The PDK used here is ASAP7 with modified .lib files: the timing, capacitance and power values were changed, while the .lef, .gds and wire RC files are unchanged. All results below are for the modified .lib, and differ from what the original PDK gives.

## src/rtl/quad_encoder_speed_pkg.sv

```systemverilog
// Shared encodings for quadrature decoding and speed measurement.
// Direction codes and the speed-measurement state type are also used by the ESC datapath.
package quad_encoder_speed_pkg;

   localparam logic [1:0] DIR_STOP = 2'b00;
   localparam logic [1:0] DIR_FWD  = 2'b10;
   localparam logic [1:0] DIR_REV  = 2'b01;

   localparam int unsigned FILT_CNT_W = 4;

   typedef enum logic [1:0] {
      ST_ARM   = 2'd0,
      ST_RUN   = 2'd1,
      ST_STALL = 2'd2
   } speed_state_e;

   // Classify one {A,B} transition; a double-bit change and no change both return DIR_STOP.
   function automatic logic [1:0] quad_step(input logic [1:0] prev, input logic [1:0] cur);
      logic [1:0] res;
      res = DIR_STOP;
      case ({prev, cur})
         4'b00_01, 4'b01_11, 4'b11_10, 4'b10_00: res = DIR_FWD;
         4'b00_10, 4'b10_11, 4'b11_01, 4'b01_00: res = DIR_REV;
         default:                                res = DIR_STOP;
      endcase
      return res;
   endfunction

endpackage

```

## src/rtl/enc_glitch_filter.sv

```systemverilog
// Two-flop synchronizer followed by a run-length glitch filter for one encoder pin.
// A new level is accepted only after FILTER_LEN consecutive equal synchronized samples.
module enc_glitch_filter
   import quad_encoder_speed_pkg::*;
#(
   parameter int unsigned FILTER_LEN = 4
) (
   input  logic clk,
   input  logic reset,
   input  logic pin,
   output logic level
);

   logic                  sync1;
   logic                  sync2;
   logic [FILT_CNT_W-1:0] run_cnt;

   always_ff @(posedge clk) begin
      if (reset) begin
         sync1   <= 1'b0;
         sync2   <= 1'b0;
         run_cnt <= '0;
         level   <= 1'b0;
      end else begin
         sync1 <= pin;
         sync2 <= sync1;
         if (sync2 == level) begin
            run_cnt <= '0;
         end else if (run_cnt == FILT_CNT_W'(FILTER_LEN - 1)) begin
            level   <= sync2;
            run_cnt <= '0;
         end else begin
            run_cnt <= run_cnt + FILT_CNT_W'(1);
         end
      end
   end

endmodule

```

## src/rtl/quad_encoder_speed.sv

```systemverilog
// Quadrature encoder decoder: filtered position/direction tracking plus
// A-edge period measurement with arm/run/stall supervision.
module quad_encoder_speed
   import quad_encoder_speed_pkg::*;
#(
   parameter int unsigned DATA_WIDTH = 16,
   parameter int unsigned FILTER_LEN = 4
) (
   input  logic                  clk,
   input  logic                  reset,
   input  logic                  encoder_a,
   input  logic                  encoder_b,
   input  logic                  clear_pos,
   output logic [DATA_WIDTH-1:0] period_out,
   output logic                  period_valid,
   output logic [1:0]            direction,
   output logic [DATA_WIDTH-1:0] position,
   output logic                  stalled,
   output logic                  quad_error
);

   localparam logic [DATA_WIDTH-1:0] CNT_MAX = '1;

   logic                  a_filt;
   logic                  b_filt;
   logic [1:0]            ab_cur;
   logic [1:0]            ab_prev;
   logic [1:0]            step_c;
   logic                  a_rise_c;
   logic                  dbl_c;
   logic [DATA_WIDTH-1:0] period_cnt;
   speed_state_e          state;

   enc_glitch_filter #(.FILTER_LEN(FILTER_LEN)) u_filt_a (
      .clk   (clk),
      .reset (reset),
      .pin   (encoder_a),
      .level (a_filt)
   );

   enc_glitch_filter #(.FILTER_LEN(FILTER_LEN)) u_filt_b (
      .clk   (clk),
      .reset (reset),
      .pin   (encoder_b),
      .level (b_filt)
   );

   assign ab_cur   = {a_filt, b_filt};
   assign step_c   = quad_step(ab_prev, ab_cur);
   assign a_rise_c = a_filt & ~ab_prev[1];
   assign dbl_c    = (ab_prev ^ ab_cur) == 2'b11;

   always_ff @(posedge clk) begin
      if (reset) begin
         ab_prev      <= 2'b00;
         period_cnt   <= '0;
         period_out   <= CNT_MAX;
         period_valid <= 1'b0;
         direction    <= DIR_STOP;
         position     <= '0;
         stalled      <= 1'b0;
         quad_error   <= 1'b0;
         state        <= ST_ARM;
      end else begin
         ab_prev      <= ab_cur;
         quad_error   <= dbl_c;
         period_valid <= 1'b0;

         if (clear_pos)
            position <= '0;
         else if (step_c == DIR_FWD)
            position <= position + DATA_WIDTH'(1);
         else if (step_c == DIR_REV)
            position <= position - DATA_WIDTH'(1);

         if (step_c != DIR_STOP)
            direction <= step_c;

         if (a_rise_c)
            period_cnt <= DATA_WIDTH'(1);
         else if (period_cnt != CNT_MAX)
            period_cnt <= period_cnt + DATA_WIDTH'(1);

         // An A edge always wins over a coincident saturation; stall overrides any step direction.
         case (state)
            ST_ARM: begin
               if (a_rise_c) begin
                  state <= ST_RUN;
               end else if (period_cnt == CNT_MAX) begin
                  state        <= ST_STALL;
                  period_out   <= CNT_MAX;
                  period_valid <= 1'b1;
                  stalled      <= 1'b1;
                  direction    <= DIR_STOP;
               end
            end
            ST_RUN: begin
               if (a_rise_c) begin
                  period_out   <= period_cnt;
                  period_valid <= 1'b1;
               end else if (period_cnt == CNT_MAX) begin
                  state        <= ST_STALL;
                  period_out   <= CNT_MAX;
                  period_valid <= 1'b1;
                  stalled      <= 1'b1;
                  direction    <= DIR_STOP;
               end
            end
            ST_STALL: begin
               if (a_rise_c) begin
                  state   <= ST_RUN;
                  stalled <= 1'b0;
               end
            end
            default: state <= ST_ARM;
         endcase
      end
   end

endmodule

```

## config.mk

```make
export PLATFORM = asap7
export DESIGN_NAME = quad_encoder_speed
export DESIGN_NICKNAME = d
export VERILOG_FILES = /design/src/rtl/quad_encoder_speed_pkg.sv /design/src/rtl/enc_glitch_filter.sv /design/src/rtl/quad_encoder_speed.sv
export SDC_FILE = /design/constraint.sdc
export NUM_CORES = 1
export LEC_CHECK = 0
export BC_NLDM_LIB_FILES = /design/modified/asap7sc7p5t_AO_RVT_FF_nldm_211120.lib /design/modified/asap7sc7p5t_INVBUF_RVT_FF_nldm_220122.lib /design/modified/asap7sc7p5t_OA_RVT_FF_nldm_211120.lib /design/modified/asap7sc7p5t_SIMPLE_RVT_FF_nldm_211120.lib /design/modified/asap7sc7p5t_SEQ_RVT_FF_nldm_220123.lib
export BUFFER_PORTS_ARGS = -buffer_cell BUFx2_ASAP7_75t_R
export CAP_MARGIN = 20
export CORE_MARGIN = 1.5
export CORE_UTILIZATION = 55
export CORNER = BC
export DETAILED_ROUTE_END_ITERATION = 8
export GPL_TIMING_DRIVEN = 0
export PLACE_DENSITY = 0.84
export SLEW_MARGIN = 20
export SYNTH_ARGS = -nofsm -noshare
export SYNTH_HDL_FRONTEND = slang
export SYNTH_SLANG_ARGS = --single-unit
```

## constraint.sdc

```tcl
# times in ps, capacitances in fF
create_clock -name clk -period 373 [get_ports clk]
set_input_delay 37.3 -clock clk [delete_from_list [all_inputs] [get_ports clk]]
set_output_delay 37.3 -clock clk [all_outputs]
set_load 0.5 [all_outputs]
```

## asap7_excerpts/config.mk

```make
# From asap7/config.mk (excerpt)
# The design's config.mk overrides what is set with ?=.
export DONT_USE_CELLS          = *x1p*_ASAP7* *xp*_ASAP7*
export DONT_USE_CELLS          += SDF* ICG*
export MIN_ROUTING_LAYER       ?= M2
export MIN_CLK_ROUTING_LAYER   ?= M4
export MAX_ROUTING_LAYER       ?= M7
```

## asap7_excerpts/tech.lef

```lef
# From asap7/lef/asap7_tech_1x_201209.lef (excerpt)
LAYER M1
  TYPE ROUTING ;
  DIRECTION VERTICAL ;
  PITCH 0.036 ;
  WIDTH 0.018 ;
END M1
LAYER M2
  TYPE ROUTING ;
  DIRECTION HORIZONTAL ;
  WIDTH 0.018 ;
  PITCH 0.045 0.036 ;
END M2
LAYER M3
  TYPE ROUTING ;
  DIRECTION VERTICAL ;
  PITCH 0.036 ;
  WIDTH 0.018 ;
END M3
LAYER M4
  TYPE ROUTING ;
  DIRECTION HORIZONTAL ;
  PITCH 0.048 ;
  WIDTH 0.024 ;
END M4
LAYER M5
  TYPE ROUTING ;
  DIRECTION VERTICAL ;
  PITCH 0.048 ;
  WIDTH 0.024 ;
END M5
LAYER M6
  TYPE ROUTING ;
  DIRECTION HORIZONTAL ;
  PITCH 0.064 ;
  WIDTH 0.032 ;
END M6
LAYER M7
  TYPE ROUTING ;
  DIRECTION VERTICAL ;
  PITCH 0.064 ;
  WIDTH 0.032 ;
  TYPE ROUTING ;
  DIRECTION VERTICAL ;
END M7
# From asap7/lef/asap7sc7p5t_28_R_1x_220121a.lef (excerpt)
SITE asap7sc7p5t
  CLASS CORE ;
  SIZE 0.054 BY 0.270 ;
END asap7sc7p5t
```

## asap7_excerpts/setRC.tcl

```tcl
# From asap7/setRC.tcl (excerpt)
# kohm/um and fF/um, for estimates until the routed wires are extracted.
set_layer_rc -layer M2 -resistance 4.62311E-02 -capacitance 1.84542E-01
set_layer_rc -layer M3 -resistance 3.63251E-02 -capacitance 1.53955E-01
set_layer_rc -layer M4 -resistance 2.03083E-02 -capacitance 1.89434E-01
set_layer_rc -layer M5 -resistance 1.93005E-02 -capacitance 1.71593E-01
set_layer_rc -layer M6 -resistance 1.18619E-02 -capacitance 1.76146E-01
set_layer_rc -layer M7 -resistance 1.25311E-02 -capacitance 1.47030E-01
set_wire_rc -signal -resistance 3.23151E-02 -capacitance 1.73323E-01
set_wire_rc -clock -resistance 5.13971E-02 -capacitance 1.44549E-01
```

## asap7_excerpts/modified/cells.lib

```liberty
/* modified .lib (not the original values) */
/* An excerpt, not the whole library; the values are the modified ones that the flow read. Cells:
   for some kinds of gate, the type with the most total area after synthesis of run 1. Some cells of
   the worst setup path after synthesis of run 1 are included. Delay tables are given for some arcs
   of that path, cut to the rows and columns near its slews and loads. Where several tables fit an
   arc's edges, the slowest sets its delay; tables that set no delay on this path are left out.
   Further tables are examples, with their first few index points only. All files have the units and
   conditions of the first. Other cells, attributes and tables are omitted. */
/* /design/modified/asap7sc7p5t_AO_RVT_FF_nldm_211120.lib (modified) */
library (asap7sc7p5t_AO_RVT_FF_nldm_211120) {
  delay_model : table_lookup;
  capacitive_load_unit (1,ff);
  leakage_power_unit : "1pW";
  time_unit : "1ps";
  voltage_unit : "1V";
  nom_voltage : 0.77;
  lu_table_template (delay_template_7x7_x1) {
    variable_1 : input_net_transition;
    variable_2 : total_output_net_capacitance;
  }
  cell (AO221x1_ASAP7_75t_R) {
    area : 0.1458;
    pin (Y) {
      direction : output;
      function : "(A1 * A2) + (B1 * B2) + (C)";
      timing () {
        related_pin : "A2";
        timing_sense : positive_unate;
        timing_type : combinational;
        when : "(A1 * !B1 * !B2 * !C)";
        cell_rise (delay_template_7x7_x1) {
          index_1 ("20, 40");
          index_2 ("0.72, 1.44");
          values ( \
            "22.4063, 24.9351", \
            "25.6833, 28.2563" \
          );
        }
      }
    }
    pin (A1) {
      direction : input;
      capacitance : 0.582082;
    }
    pin (A2) {
      direction : input;
      capacitance : 0.544135;
    }
    pin (B1) {
      direction : input;
      capacitance : 0.633183;
    }
    pin (B2) {
      direction : input;
      capacitance : 0.59672;
    }
    pin (C) {
      direction : input;
      capacitance : 0.593197;
    }
  }
  cell (AO32x1_ASAP7_75t_R) {
    area : 0.11664;
    leakage_power () {
      value : 93.2067;
    }
    pin (Y) {
      direction : output;
      function : "(A1 * A2 * A3) + (B1 * B2)";
    }
    pin (A1) {
      direction : input;
      capacitance : 0.617086;
    }
    pin (A2) {
      direction : input;
      capacitance : 0.521408;
    }
    pin (A3) {
      direction : input;
      capacitance : 0.574367;
    }
    pin (B1) {
      direction : input;
      capacitance : 0.539359;
    }
    pin (B2) {
      direction : input;
      capacitance : 0.491829;
    }
  }
}
/* /design/modified/asap7sc7p5t_INVBUF_RVT_FF_nldm_220122.lib (modified) */
library (asap7sc7p5t_INVBUF_RVT_FF_nldm_211120) {
  lu_table_template (delay_template_7x7_x1) {
    variable_1 : input_net_transition;
    variable_2 : total_output_net_capacitance;
  }
  cell (BUFx2_ASAP7_75t_R) {
    area : 0.0729;
    leakage_power () {
      value : 149.603;
    }
    pin (Y) {
      direction : output;
      function : "A";
      timing () {
        related_pin : "A";
        timing_sense : positive_unate;
        timing_type : combinational;
        cell_rise (delay_template_7x7_x1) {
          index_1 ("5, 10, 20");
          index_2 ("1.44, 2.88");
          values ( \
            "11.678, 13.7827", \
            "13.0813, 15.1805", \
            "15.568, 17.6542" \
          );
        }
      }
    }
    pin (A) {
      direction : input;
      capacitance : 0.55396;
    }
  }
  cell (INVx1_ASAP7_75t_R) {
    area : 0.04374;
    leakage_power () {
      value : 30.9854;
    }
    pin (Y) {
      direction : output;
      function : "!A";
      timing () {
        related_pin : "A";
        timing_sense : negative_unate;
        timing_type : combinational;
        cell_fall (delay_template_7x7_x1) {
          index_1 ("5, 10");
          index_2 ("5.76, 11.52");
          values ( \
            "11.9714, 21.6847", \
            "13.1215, 22.8167" \
          );
        }
      }
    }
    pin (A) {
      direction : input;
      capacitance : 0.560647;
    }
  }
}
/* /design/modified/asap7sc7p5t_OA_RVT_FF_nldm_211120.lib (modified) */
library (asap7sc7p5t_OA_RVT_FF_nldm_211120) {
  lu_table_template (delay_template_7x7_x1) {
    variable_1 : input_net_transition;
    variable_2 : total_output_net_capacitance;
  }
  cell (OA211x2_ASAP7_75t_R) {
    area : 0.11664;
    pin (Y) {
      direction : output;
      function : "(A1 * B * C) + (A2 * B * C)";
      timing () {
        related_pin : "B";
        timing_sense : positive_unate;
        timing_type : combinational;
        when : "(A1 * !A2 * C)";
        cell_rise (delay_template_7x7_x1) {
          index_1 ("10, 20");
          index_2 ("1.44, 2.88, 5.76");
          values ( \
            "26.4659, 30.0857, 36.1069", \
            "29.1561, 32.7765, 38.7928" \
          );
        }
      }
    }
    pin (A1) {
      direction : input;
      capacitance : 0.481638;
    }
    pin (A2) {
      direction : input;
      capacitance : 0.507673;
    }
    pin (B) {
      direction : input;
      capacitance : 0.388945;
    }
    pin (C) {
      direction : input;
      capacitance : 0.398062;
    }
  }
  cell (OAI21x1_ASAP7_75t_R) {
    area : 0.11664;
    leakage_power () {
      value : 98.9006;
    }
    pin (Y) {
      direction : output;
      function : "(!A1 * !A2) + (!B)";
    }
    pin (A1) {
      direction : input;
      capacitance : 1.1029;
    }
    pin (A2) {
      direction : input;
      capacitance : 0.960239;
    }
    pin (B) {
      direction : input;
      capacitance : 1.22721;
    }
  }
}
/* /design/modified/asap7sc7p5t_SIMPLE_RVT_FF_nldm_211120.lib (modified) */
library (asap7sc7p5t_SIMPLE_RVT_FF_nldm_250407) {
  lu_table_template (delay_template_7x7) {
    variable_1 : input_net_transition;
    variable_2 : total_output_net_capacitance;
  }
  power_lut_template (power_template_7x7) {
    variable_1 : input_transition_time;
    variable_2 : total_output_net_capacitance;
  }
  cell (AND2x2_ASAP7_75t_R) {
    area : 0.08748;
    cell_leakage_power : 90.4756;
    leakage_power () {
      value : 90.4756;
    }
    pin (Y) {
      direction : output;
      function : "(A * B)";
      internal_power () {
        related_pin : "B";
        rise_power (power_template_7x7) {
          index_1 ("5, 10");
          index_2 ("1.44, 2.88, 5.76");
          values ( \
            "1.13762, 1.17561, 1.21218", \
            "1.12042, 1.15363, 1.19389" \
          );
        }
      }
    }
    pin (A) {
      direction : input;
      capacitance : 0.508974;
    }
    pin (B) {
      direction : input;
      capacitance : 0.51931;
    }
  }
  cell (AND4x1_ASAP7_75t_R) {
    area : 0.10206;
    pin (Y) {
      direction : output;
      function : "(A * B * C * D)";
      timing () {
        related_pin : "D";
        timing_sense : positive_unate;
        timing_type : combinational;
        cell_rise (delay_template_7x7) {
          index_1 ("40, 80, 160");
          index_2 ("0.72, 1.44, 2.88");
          values ( \
            "19.1988, 21.504, 25.3353", \
            "20.8645, 23.2168, 27.1112", \
            "23.3379, 25.8234, 29.8741" \
          );
        }
      }
    }
    pin (A) {
      direction : input;
      capacitance : 0.591831;
    }
    pin (B) {
      direction : input;
      capacitance : 0.552473;
    }
    pin (C) {
      direction : input;
      capacitance : 0.5509;
    }
    pin (D) {
      direction : input;
      capacitance : 0.56705;
    }
  }
  cell (FAx1_ASAP7_75t_R) {
    area : 0.20412;
    cell_leakage_power : 181.788;
    leakage_power () {
      value : 181.788;
    }
    pin (CON) {
      direction : output;
      function : "(!A * !B) + (!A * !CI) + (!B * !CI)";
      timing () {
        related_pin : "CI";
        timing_sense : negative_unate;
        timing_type : combinational;
        when : "(!A * B)";
        cell_rise (delay_template_7x7) {
          index_1 ("10, 20, 40");
          index_2 ("2.88, 5.76");
          values ( \
            "28.2834, 44.315", \
            "31.5706, 47.6607", \
            "38.365, 54.4626" \
          );
        }
      }
    }
    pin (SN) {
      direction : output;
      function : "(A * B * !CI) + (A * !B * CI) + (!A * B * CI) + (!A * !B * !CI)";
    }
    pin (A) {
      direction : input;
      capacitance : 2.32934;
    }
    pin (B) {
      direction : input;
      capacitance : 2.55586;
    }
    pin (CI) {
      direction : input;
      capacitance : 1.88247;
    }
  }
  cell (NAND2x1_ASAP7_75t_R) {
    area : 0.08748;
    cell_leakage_power : 83.9762;
    leakage_power () {
      value : 83.9762;
    }
    pin (Y) {
      direction : output;
      function : "(!A) + (!B)";
      timing () {
        related_pin : "A";
        timing_sense : negative_unate;
        timing_type : combinational;
        cell_rise (delay_template_7x7) {
          index_1 ("5, 10");
          index_2 ("0.72, 1.44, 2.88");
          values ( \
            "5.9713, 7.51304, 10.51", \
            "7.23336, 8.78431, 11.8016" \
          );
        }
      }
      internal_power () {
        related_pin : "B";
        rise_power (power_template_7x7) {
          index_1 ("5, 10, 20");
          index_2 ("0.72, 1.44, 2.88");
          values ( \
            "0.484315, 0.529513, 0.570868", \
            "0.441724, 0.480938, 0.526549", \
            "0.426667, 0.450126, 0.481598" \
          );
        }
      }
    }
    pin (A) {
      direction : input;
      capacitance : 1.19767;
    }
    pin (B) {
      direction : input;
      capacitance : 1.19941;
    }
  }
  cell (NOR2x1_ASAP7_75t_R) {
    area : 0.08748;
    cell_leakage_power : 47.2491;
    leakage_power () {
      value : 47.2491;
    }
    pin (Y) {
      direction : output;
      function : "(!A * !B)";
      timing () {
        related_pin : "A";
        timing_sense : negative_unate;
        timing_type : combinational;
        cell_rise (delay_template_7x7) {
          index_1 ("5, 10");
          index_2 ("0.72, 1.44, 2.88");
          values ( \
            "5.21697, 6.66946, 9.51034", \
            "6.15405, 7.6529, 10.508" \
          );
        }
      }
    }
    pin (A) {
      direction : input;
      capacitance : 0.91513;
    }
    pin (B) {
      direction : input;
      capacitance : 0.92752;
    }
  }
  cell (OR3x1_ASAP7_75t_R) {
    area : 0.08748;
    cell_leakage_power : 108.482;
    leakage_power () {
      value : 108.482;
    }
    pin (Y) {
      direction : output;
      function : "(A) + (B) + (C)";
      timing () {
        related_pin : "A";
        timing_sense : positive_unate;
        timing_type : combinational;
        cell_rise (delay_template_7x7) {
          index_1 ("5, 10");
          index_2 ("0.72, 1.44");
          values ( \
            "7.88857, 9.53222", \
            "8.99984, 10.6456" \
          );
        }
      }
    }
    pin (A) {
      direction : input;
      capacitance : 0.692917;
    }
    pin (B) {
      direction : input;
      capacitance : 0.649978;
    }
    pin (C) {
      direction : input;
      capacitance : 0.685044;
    }
  }
  cell (XNOR2x1_ASAP7_75t_R) {
    area : 0.17496;
    pin (Y) {
      direction : output;
      function : "(A * B) + (!A * !B)";
      timing () {
        related_pin : "B";
        timing_sense : positive_unate;
        timing_type : combinational;
        when : "A";
        cell_rise (delay_template_7x7) {
          index_1 ("10, 20");
          index_2 ("0.72, 1.44, 2.88");
          values ( \
            "14.7901, 16.1884, 18.5734", \
            "16.4604, 17.8736, 20.2774" \
          );
        }
      }
    }
    pin (A) {
      direction : input;
      capacitance : 1.3786;
    }
    pin (B) {
      direction : input;
      capacitance : 1.39338;
    }
  }
  cell (XNOR2x2_ASAP7_75t_R) {
    area : 0.16038;
    cell_leakage_power : 186.782;
    leakage_power () {
      value : 186.782;
    }
    pin (Y) {
      direction : output;
      function : "(A * B) + (!A * !B)";
    }
    pin (A) {
      direction : input;
      capacitance : 0.887437;
    }
    pin (B) {
      direction : input;
      capacitance : 0.831759;
    }
  }
}
/* /design/modified/asap7sc7p5t_SEQ_RVT_FF_nldm_220123.lib (modified) */
library (asap7sc7p5t_SEQ_RVT_FF_nldm_220123) {
  lu_table_template (delay_template_7x7) {
    variable_1 : input_net_transition;
    variable_2 : total_output_net_capacitance;
  }
  power_lut_template (passive_power_template_7x1) {
    variable_1 : input_transition_time;
  }
  cell (DFFHQNx1_ASAP7_75t_R) {
    area : 0.2916;
    leakage_power () {
      value : 284.819;
    }
    pin (QN) {
      direction : output;
      function : "IQN";
      timing () {
        related_pin : "CLK";
        timing_sense : non_unate;
        timing_type : rising_edge;
        cell_rise (delay_template_7x7) {
          index_1 ("5, 10");
          index_2 ("2.88, 5.76");
          values ( \
            "47.2115, 57.3309", \
            "48.9201, 59.0623" \
          );
        }
      }
    }
    pin (CLK) {
      direction : input;
      capacitance : 0.558551;
      internal_power () {
        when : "(!D * !QN)";
        fall_power (passive_power_template_7x1) {
          index_1 ("5, 10, 20");
          values ( \
            "1.1898, 1.18019, 1.17165" \
          );
        }
      }
    }
    pin (D) {
      direction : input;
      capacitance : 0.664844;
    }
    ff (IQN,IQNN) {
      clocked_on : "CLK";
      next_state : "!D";
    }
  }
}
```

Results with the modified .lib:
# The excerpt's cells in the synthesized netlist of run 1
[synth_cell_usage] cell="DFFHQNx1" n=71 total_area_um2=20.704
[synth_cell_usage] cell="AND2x2" n=31 total_area_um2=2.712
[synth_cell_usage] cell="NAND2x1" n=28 total_area_um2=2.449
[synth_cell_usage] cell="XNOR2x2" n=14 total_area_um2=2.245
[synth_cell_usage] cell="INVx1" n=51 total_area_um2=2.231
[synth_cell_usage] cell="AO32x1" n=19 total_area_um2=2.216
[synth_cell_usage] cell="BUFx2" n=23 total_area_um2=1.677
[synth_cell_usage] cell="OR3x1" n=17 total_area_um2=1.487
[synth_cell_usage] cell="NOR2x1" n=16 total_area_um2=1.400
[synth_cell_usage] cell="OAI21x1" n=12 total_area_um2=1.400
[synth_cell_usage] cell="OA211x2" n=9 total_area_um2=1.050
[synth_cell_usage] cell="AND4x1" n=10 total_area_um2=1.021
[synth_cell_usage] cell="XNOR2x1" n=2 total_area_um2=0.350
[synth_cell_usage] cell="FAx1" n=1 total_area_um2=0.204
[synth_cell_usage] cell="AO221x1" n=1 total_area_um2=0.146
[synth_cell_usage] cell="other types (17)" n=97 total_area_um2=11.008
[synth_cell_usage] cell="total" n=402 total_area_um2=52.298

# Worst setup path after synthesis of run 1, arc by arc
# OpenSTA, ideal clock, no wires.
[synth_path_start] path_kind="reg-to-reg" launch_clk_at_ps=0.0
[synth_path_arcs] cell="DFFHQNx1" pins="CLK->QN" edges="rise->rise" in_slew_ps=0.0 fanout=5 load_cap_fF=4.32 cell_delay_ps=50.6
[synth_path_arcs] cell="XOR2x2" pins="B->Y" edges="rise->rise" in_slew_ps=37.7 fanout=9 load_cap_fF=5.36 cell_delay_ps=37.6
[synth_path_arcs] cell="AND2x2" pins="A->Y" edges="rise->rise" in_slew_ps=20.0 fanout=3 load_cap_fF=1.70 cell_delay_ps=13.9
[synth_path_arcs] cell="INVx1" pins="A->Y" edges="rise->fall" in_slew_ps=7.8 fanout=8 load_cap_fF=6.21 cell_delay_ps=13.4
[synth_path_arcs] cell="FAx1" pins="CI->CON" edges="fall->rise" in_slew_ps=23.1 fanout=6 load_cap_fF=4.30 cell_delay_ps=40.6
[synth_path_arcs] cell="AND4x1" pins="D->Y" edges="rise->rise" in_slew_ps=68.9 fanout=2 load_cap_fF=1.27 cell_delay_ps=22.2
[synth_path_arcs] cell="AO21x1" pins="B->Y" edges="rise->rise" in_slew_ps=11.3 fanout=4 load_cap_fF=3.34 cell_delay_ps=19.2
[synth_path_arcs] cell="AO221x1" pins="A2->Y" edges="rise->rise" in_slew_ps=23.0 fanout=2 load_cap_fF=0.96 cell_delay_ps=23.7
[synth_path_arcs] cell="OA211x2" pins="B->Y" edges="rise->rise" in_slew_ps=11.1 fanout=1 load_cap_fF=1.38 cell_delay_ps=26.6
[synth_path_arcs] cell="XNOR2x1" pins="B->Y" edges="rise->rise" in_slew_ps=12.6 fanout=1 load_cap_fF=0.52 cell_delay_ps=14.8
[synth_path_arcs] cell="AND2x2" pins="B->Y" edges="rise->rise" in_slew_ps=14.3 fanout=1 load_cap_fF=0.66 cell_delay_ps=12.3
[synth_path_end] arrival_time_ps=274.9 t_required_ps=356.5 slack_ps=81.6

Results with the modified .lib:
==> results.json, run 1 <==
{
  "relSlewSlack": 0.750,
  "gp_congestion": 0.583,
  "wirelength_um": 942,
  "path_class": "flip-flop to flip-flop",
  "worstSetupEndpoint": "position[14]",
  "multiInputGateArea_um2": 27.5,
  "syn-num-nets": 408,
  "dr_wl_m4_um": 94,
  "drtIter0Drc": 102,
  "reg2regPathDepth": 10,
  "final_core_util": 0.651,
  "cap_violations": 0,
  "grt_pass1_vias": 3440,
  "avgSynthCellArea_um2": 0.130,
  "r2r_slack_ps": 58,
  "cts_tree": "done",
  "cp_max_fo": 9,
  "final_max_slew_viol_count": 0,
  "min_period_ps": 315,
  "reg2reg_to": "position[14]",
  "dpl.cell_count": 512,
  "ctsResizeCount": 0,
  "yosys.area.top_type": "DFFHQNx1",
  "drtPass1Iterations": 3,
  "htreeDepth": 3,
  "rsz0062_at_grt": "no",
  "skew_ps": 5.37,
  "numCtsBuffers": 9,
  "async_flop_share": 0,
  "ff_latch_area_um2": 20.7,
  "netlist.area_leader.share": 0.396,
  "drive_gt1_frac": 0.376,
  "ctsLongestPathBuffers": 2,
  "ys_warn_count": 1,
  "wl_per_cell_um": 1.78,
  "syn2layout_area_growth_pct": 14.4,
  "num_io_pins": 42,
  "grt_first_pass_wirelength_mm": 1.55,
  "final_common_cell": "BUFx2",
  "peakVddDrop_mv": 5.05,
  "p_leak_nw": 58.0,
  "routed_via_density": 7.02,
  "min_path_type": "input port to flip-flop",
  "syn_area_um2": 52.3,
  "post-cts-setup-buffers": 0,
  "fin_nets": 461,
  "die_w_um": 12.8,
  "setup_ws_ps": 58.1,
  "dieArea_um2": 163,
  "synth_area_leaders": "DFFHQNx1 40%, AND2x2 5.2%, NAND2x1 4.7%, XNOR2x2 4.3%, XOR2x2 4.3%",
  "dp_hpwl_um": 690,
  "track_usage": 0.0715,
  "start_util": 0.569,
  "die_y_um": 12.8,
  "core.rowCount": 35,
  "finalSetupViolations": 0,
  "most-common-layout-cells": "74 x BUFx2, 71 x DFFHQNx1, 51 x INVx1, 31 x AND2x2, 28 x NAND2x1",
  "cts_sinks": 71,
  "ys_seq_area_frac": 0.396,
  "timing.setup.tns_ps": 0,
  "grt_max_degree": 15,
  "critPathLaunchType": "flip-flop",
  "worstSetupStartpoint": "ab_prev[1]",
  "fmax_mhz": 3180,
  "run_status": "completed",
  "coreArea_um2": 91.9,
  "cp.required_ps": 409,
  "route.detailed.drc": 0,
  "r2r_start": "ab_prev[1]",
  "netlist_instances": 402,
  "wl_m3_um": 472,
  "cellPowerDensity_mw_per_mm2": 11600,
  "synth-seq-cells": 71,
  "instances_no_fill": 530,
  "post-place-ws_ps": 60.9,
  "clock_latency_ps": 46,
  "finalHoldViolations": 0,
  "cts.clk_slew.worst_paths_ps": 29,
  "fillers": 462,
  "critPathCaptureType": "flip-flop",
  "ant_nets": 0,
  "n_antenna_cell": 0,
  "critPathArrivalTime_ps": 351,
  "yosys_most_used_dff": "DFFHQNx1",
  "overflow": 0,
  "worst_slew_pin_slew_ps": 80.0,
  "routed-via-count": 3719,
  "placed_cell_area_um2": 57.3,
  "stdcell_area_um2": 59.8,
  "cts_root_buf": "BUFx2",
  "io_buffers": 40,
  "wl_m2_um": 349,
  "period_share": 0.844,
  "synth_cell_types": 32
}
[how the worst min path moves through the flow]
stage,startpoint,end,slack [ps],cells past startpoint
after floorplan,u_filt_a.sync1,u_filt_a.sync2,33,1
after global placement,u_filt_b.sync1,u_filt_b.sync2,33,1
after detailed placement,u_filt_a.sync1,u_filt_a.sync2,34,1
after CTS,reset,u_filt_a.sync2,2,2
after global routing,reset,u_filt_a.sync2,0.5,2
final,reset,u_filt_a.sync2,2,2
[report_power, final]
group / leakage, nW / total (W) / switching [W] / internal [W]
Combinational: 35.9 / 0.0000188 / 0.00000854 / 0.0000102
Sequential: 20.8 / 0.000469 / 0.00000170 / 0.000467
Clock: 1.31 / 0.000205 / 0.000129 / 0.0000765
Total: 58.0 / 0.000693 / 0.000139 / 0.000554
[through the flow]
stage	hold slack [ps]	total power, W
6_report	2.18	0.000693
5_1_grt	0.484	0.000706
4_1_cts	1.58	0.000694
3_5_place_dp	33.5	0.000506
3_3_place_gp	33.2	0.000506
2_1_floorplan	32.6	0.000503
[critical path: stages (launching register included)]
cell	delay (ps)
DFFHQNx1	60
XOR2x2	39
AND2x2	15
INVx1	15
FAx1	48
AND4x1	23
AO21x1	21
AO221x1	26
OA211x2	28
XNOR2x1	15
AND2x2	13
[synthesized netlist by cell type, types with 2 or more instances]
master,count
OR2x2,7
AO32x1,19
OAI21x1,12
BUFx2,23
NAND2x1,28
AND2x2,31
OR4x1,12
AOI21x1,3
NOR2x1,16
XNOR2x1,2
NOR3x1,4
AO21x1,9
AND4x1,10
AND5x1,2
OA21x2,13
INVx1,51
DFFHQNx1,71
XOR2x2,14
OR3x1,17
XNOR2x2,14
OR5x1,6
AND3x1,20
OA211x2,9
[layout make-up]
type                    count  share of cell area
flip-flops and latches     71               0.346
well taps                  70              0.0341
multi-input cells         255               0.459
clock buffers               9              0.0110
inverters                  51              0.0373
clock inverters             7              0.0295
repair buffers             42              0.0512
plain buffers              25              0.0319
[metal layers]
metal | part of all wire | GRT usage | vias to the layer above
M5 | 0.027 | 0.0246 | 0
M7 | 0 | 0 | -
M6 | 0 | 0 | 0
M1 | - | - | 1469
M2 | 0.37 | 0.155 | 1960
M3 | 0.50 | 0.149 | 248
M4 | 0.10 | 0.0191 | 42
[sequential cells by signal, summed over array words and instances, names as in the netlist, 2 cells and up]
register / flops
ab_prev: 2
u_filt_b.run_cnt: 4
period_cnt: 16
direction: 2
period_out: 16
position: 16
u_filt_a.run_cnt: 4
state: 2
[logic make-up (layout without fill, tap and decap cells)]
group / count (synthesis) / after routing / synth area share
adder cells (fa/ha/maj): 1 / 1 / 0.00390
XOR/XNOR: 30 / 30 / 0.0926
AND/OR/NAND/NOR: 153 / 153 / 0.272
AO/OA/AOI/OAI: 71 / 71 / 0.156
buffers and inverters: 76 / 134 / 0.0792
flip-flops: 71 / 71 / 0.396
[what timing repair did]
| action | in CTS | in global routing |
|---|---|---|
| setup endpoints to repair | 0 | 0 |
| endpoints found under the hold margin | 2 | 0 |
| hold buffers | 2 | 0 |
No activity file was read; power rests on OpenSTA's default activity.
==> inputs of run 2 (changes only) <==
clock period = 295 ps   (was 373 ps; I/O delays follow)
Results with the modified .lib:
==> run 2 against run 1 <==
Net effect:
- sequential share of layout area decreased by 0.42 points
- utilization increased by 0.84 points
- clock skew about the same
- non-clock buffer count increased by 9
- total power increased by 27%
- count of clock-buffer cells in the layout unchanged
- first-iteration DRC count increased by 20%
- global-route usage about the same
- hold slack improved by 1.9 ps
- fmax increased by 14%
- critical path depth increased by 1
- combinational power increased by 34%
- critical endpoint is now position[12]
- largest cell class unchanged
- highest routed layer unchanged
==> results.json, run 2 (synthesis gave the netlist of run 1 again) <==
{
  "dr_wl_m4_um": 82,
  "coreArea_um2": 91.9,
  "n_antenna_cell": 0,
  "finalSetupViolations": 0,
  "drive_gt1_frac": 0.394,
  "relSlewSlack": 0.834,
  "syn2layout_area_growth_pct": 15.9,
  "fin_nets": 470,
  "p_int_w": 0.000702,
  "holdPathStages": 3,
  "critPathArrivalTime_ps": 312,
  "path_class": "flip-flop to flip-flop",
  "p_sw_frac": 0.201,
  "critPathCaptureType": "flip-flop",
  "post-place-ws_ps": -17.1,
  "p_clk_frac": 0.296,
  "reg2reg_to": "position[12]",
  "drtPass1Iterations": 2,
  "wl_per_cell_um": 1.76,
  "timing.setup.tns_ps": 0,
  "grt_util_m3": 0.150,
  "htreeDepth": 3,
  "seqPwrFrac": 0.676,
  "ant_nets": 0,
  "numCtsBuffers": 9,
  "dp_hpwl_um": 690,
  "cap_violations": 0,
  "final_max_slew_viol_count": 0,
  "most-common-layout-cells": "78 x BUFx2, 70 x DFFHQNx1, 50 x INVx1, 31 x AND2x2, 28 x NAND2x1",
  "num_io_pins": 42,
  "final_common_cell": "BUFx2",
  "wl_m3_um": 480,
  "run_status": "completed",
  "track_usage": 0.0719,
  "dieArea_um2": 163,
  "clock_latency_ps": 46,
  "ctsLongestPathBuffers": 2,
  "die_y_um": 12.8,
  "skew_ps": 5.40,
  "hold_end": "u_filt_a.sync2",
  "peakVddDrop_mv": 6.39,
  "wirelength_um": 951,
  "cellPowerDensity_mw_per_mm2": 14500,
  "core.rowCount": 35,
  "p_leak_nw": 59.8,
  "drtIter0Drc": 122,
  "grt_first_pass_wirelength_mm": 1.56,
  "routed-via-count": 3746,
  "worst_slew_pin_slew_ps": 53.0,
  "power.switching_w": 0.000176,
  "grtUsagem4": 0.0196,
  "cts_tree": "done",
  "grt.m2_usage": 0.155,
  "reg2regPathDepth": 11,
  "grt_pass1_vias": 3470,
  "hp-start": "reset",
  "cts_sinks": 71,
  "start_util": 0.569,
  "gp_congestion": 0.583,
  "overflow": 0,
  "rsz0062_at_grt": "no",
  "cp.required_ps": 332,
  "min_period_ps": 276,
  "fmax_mhz": 3630,
  "grt_busiest_layer": "M2",
  "routed_via_density": 6.95,
  "route.detailed.drc": 0,
  "setup_ws_ps": 19.4,
  "die_w_um": 12.8,
  "p_comb_frac": 0.029,
  "final_core_util": 0.660,
  "finalHoldViolations": 0,
  "r2r_start": "u_filt_b.level",
  "cts_root_buf": "BUFx2",
  "fillers": 451,
  "grt_max_degree": 15,
  "io_buffers": 40,
  "cts.clk_slew.worst_paths_ps": 29,
  "r2r_slack_ps": 19,
  "min_path_type": "input port to flip-flop",
  "wl_m2_um": 359,
  "critPathLaunchType": "flip-flop",
  "period_share": 0.934,
  "cp_max_fo": 9,
  "reg_top3": "period_cnt: 16 flops, period_out: 16 flops, position: 16 flops"
}
[run 2: per-stage QoR]
step | area (um^2) | hold WS (ps) | std cells | power (W)
final | 60.6 | 4.07 | 539 | 0.000878
after global routing | 60.6 | 3.01 | 539 | 0.000894
after CTS | 60.2 | 3.90 | 535 | 0.000879
after detailed placement | 57.3 | 33.5 | 512 | 0.000640
after global placement | 57.3 | 33.2 | 512 | 0.000640
after floorplan | 52.3 | 28.2 | 402 | 0.000636
[run 2: final cells by class]
type                       count  area (um^2)  area share
clock buffer                   9        0.656      0.0108
tap                           70         2.04      0.0337
multi-input combinational    255         27.5       0.453
clock inverter                 7         1.76      0.0291
sequential                    71         20.7       0.342
buffer                        25         1.91      0.0315
timing repair buffer          51         3.79      0.0626
inverter                      51         2.25      0.0371
[run 2: worst max path at each step]
stage,slack (ps),from,cells after the start,endpoint
CTS,2,ab_prev[1],10,position[14]
floorplan,4,ab_prev[1],10,position[14]
finish,19,u_filt_b.level,11,position[12]
detailed placement,-17,ab_prev[1],10,position[14]
global route,12,u_filt_b.level,11,position[12]
global placement,-14,ab_prev[1],10,position[14]
[run 2: layer usage]
metal	vias to the layer above	part of all wire
M1	1487	-
M2	1994	0.38
M3	221	0.50
M4	44	0.086
M5	0	0.029
M6	0	0
M7	-	0
[run 2: critical path, stage by stage (launching register included)]
cell	delay, ps
DFFHQNx1	43
BUFx3	17
XOR2x2	28
AND2x2	17
INVx2	10
FAx1	23
OR4x1	25
OA211x2	31
OR3x1	19
OA22x2	27
OAI21x1	12
AND3x1	14
[run 2: power by group through the flow]
stage	combinational, W	clock, W	sequential [W]
after floorplan	0.0000198	0	0.000617
after global placement	0.0000229	0	0.000617
after detailed placement	0.0000230	0	0.000617
after CTS	0.0000251	0.000261	0.000593
after global routing	0.0000262	0.000274	0.000594
final	0.0000252	0.000260	0.000593
[run 2: what timing repair did]
| action | CTS | global route |
|---|---|---|
| gates resized for setup | 0 | 3 |
| hold buffers | 6 | 0 |
| setup buffers | 1 | 4 |
| pin swaps | 1 | 1 |
| endpoints found under the hold margin | 10 | 0 |
| endpoints found under the setup margin | 4 | 4 |
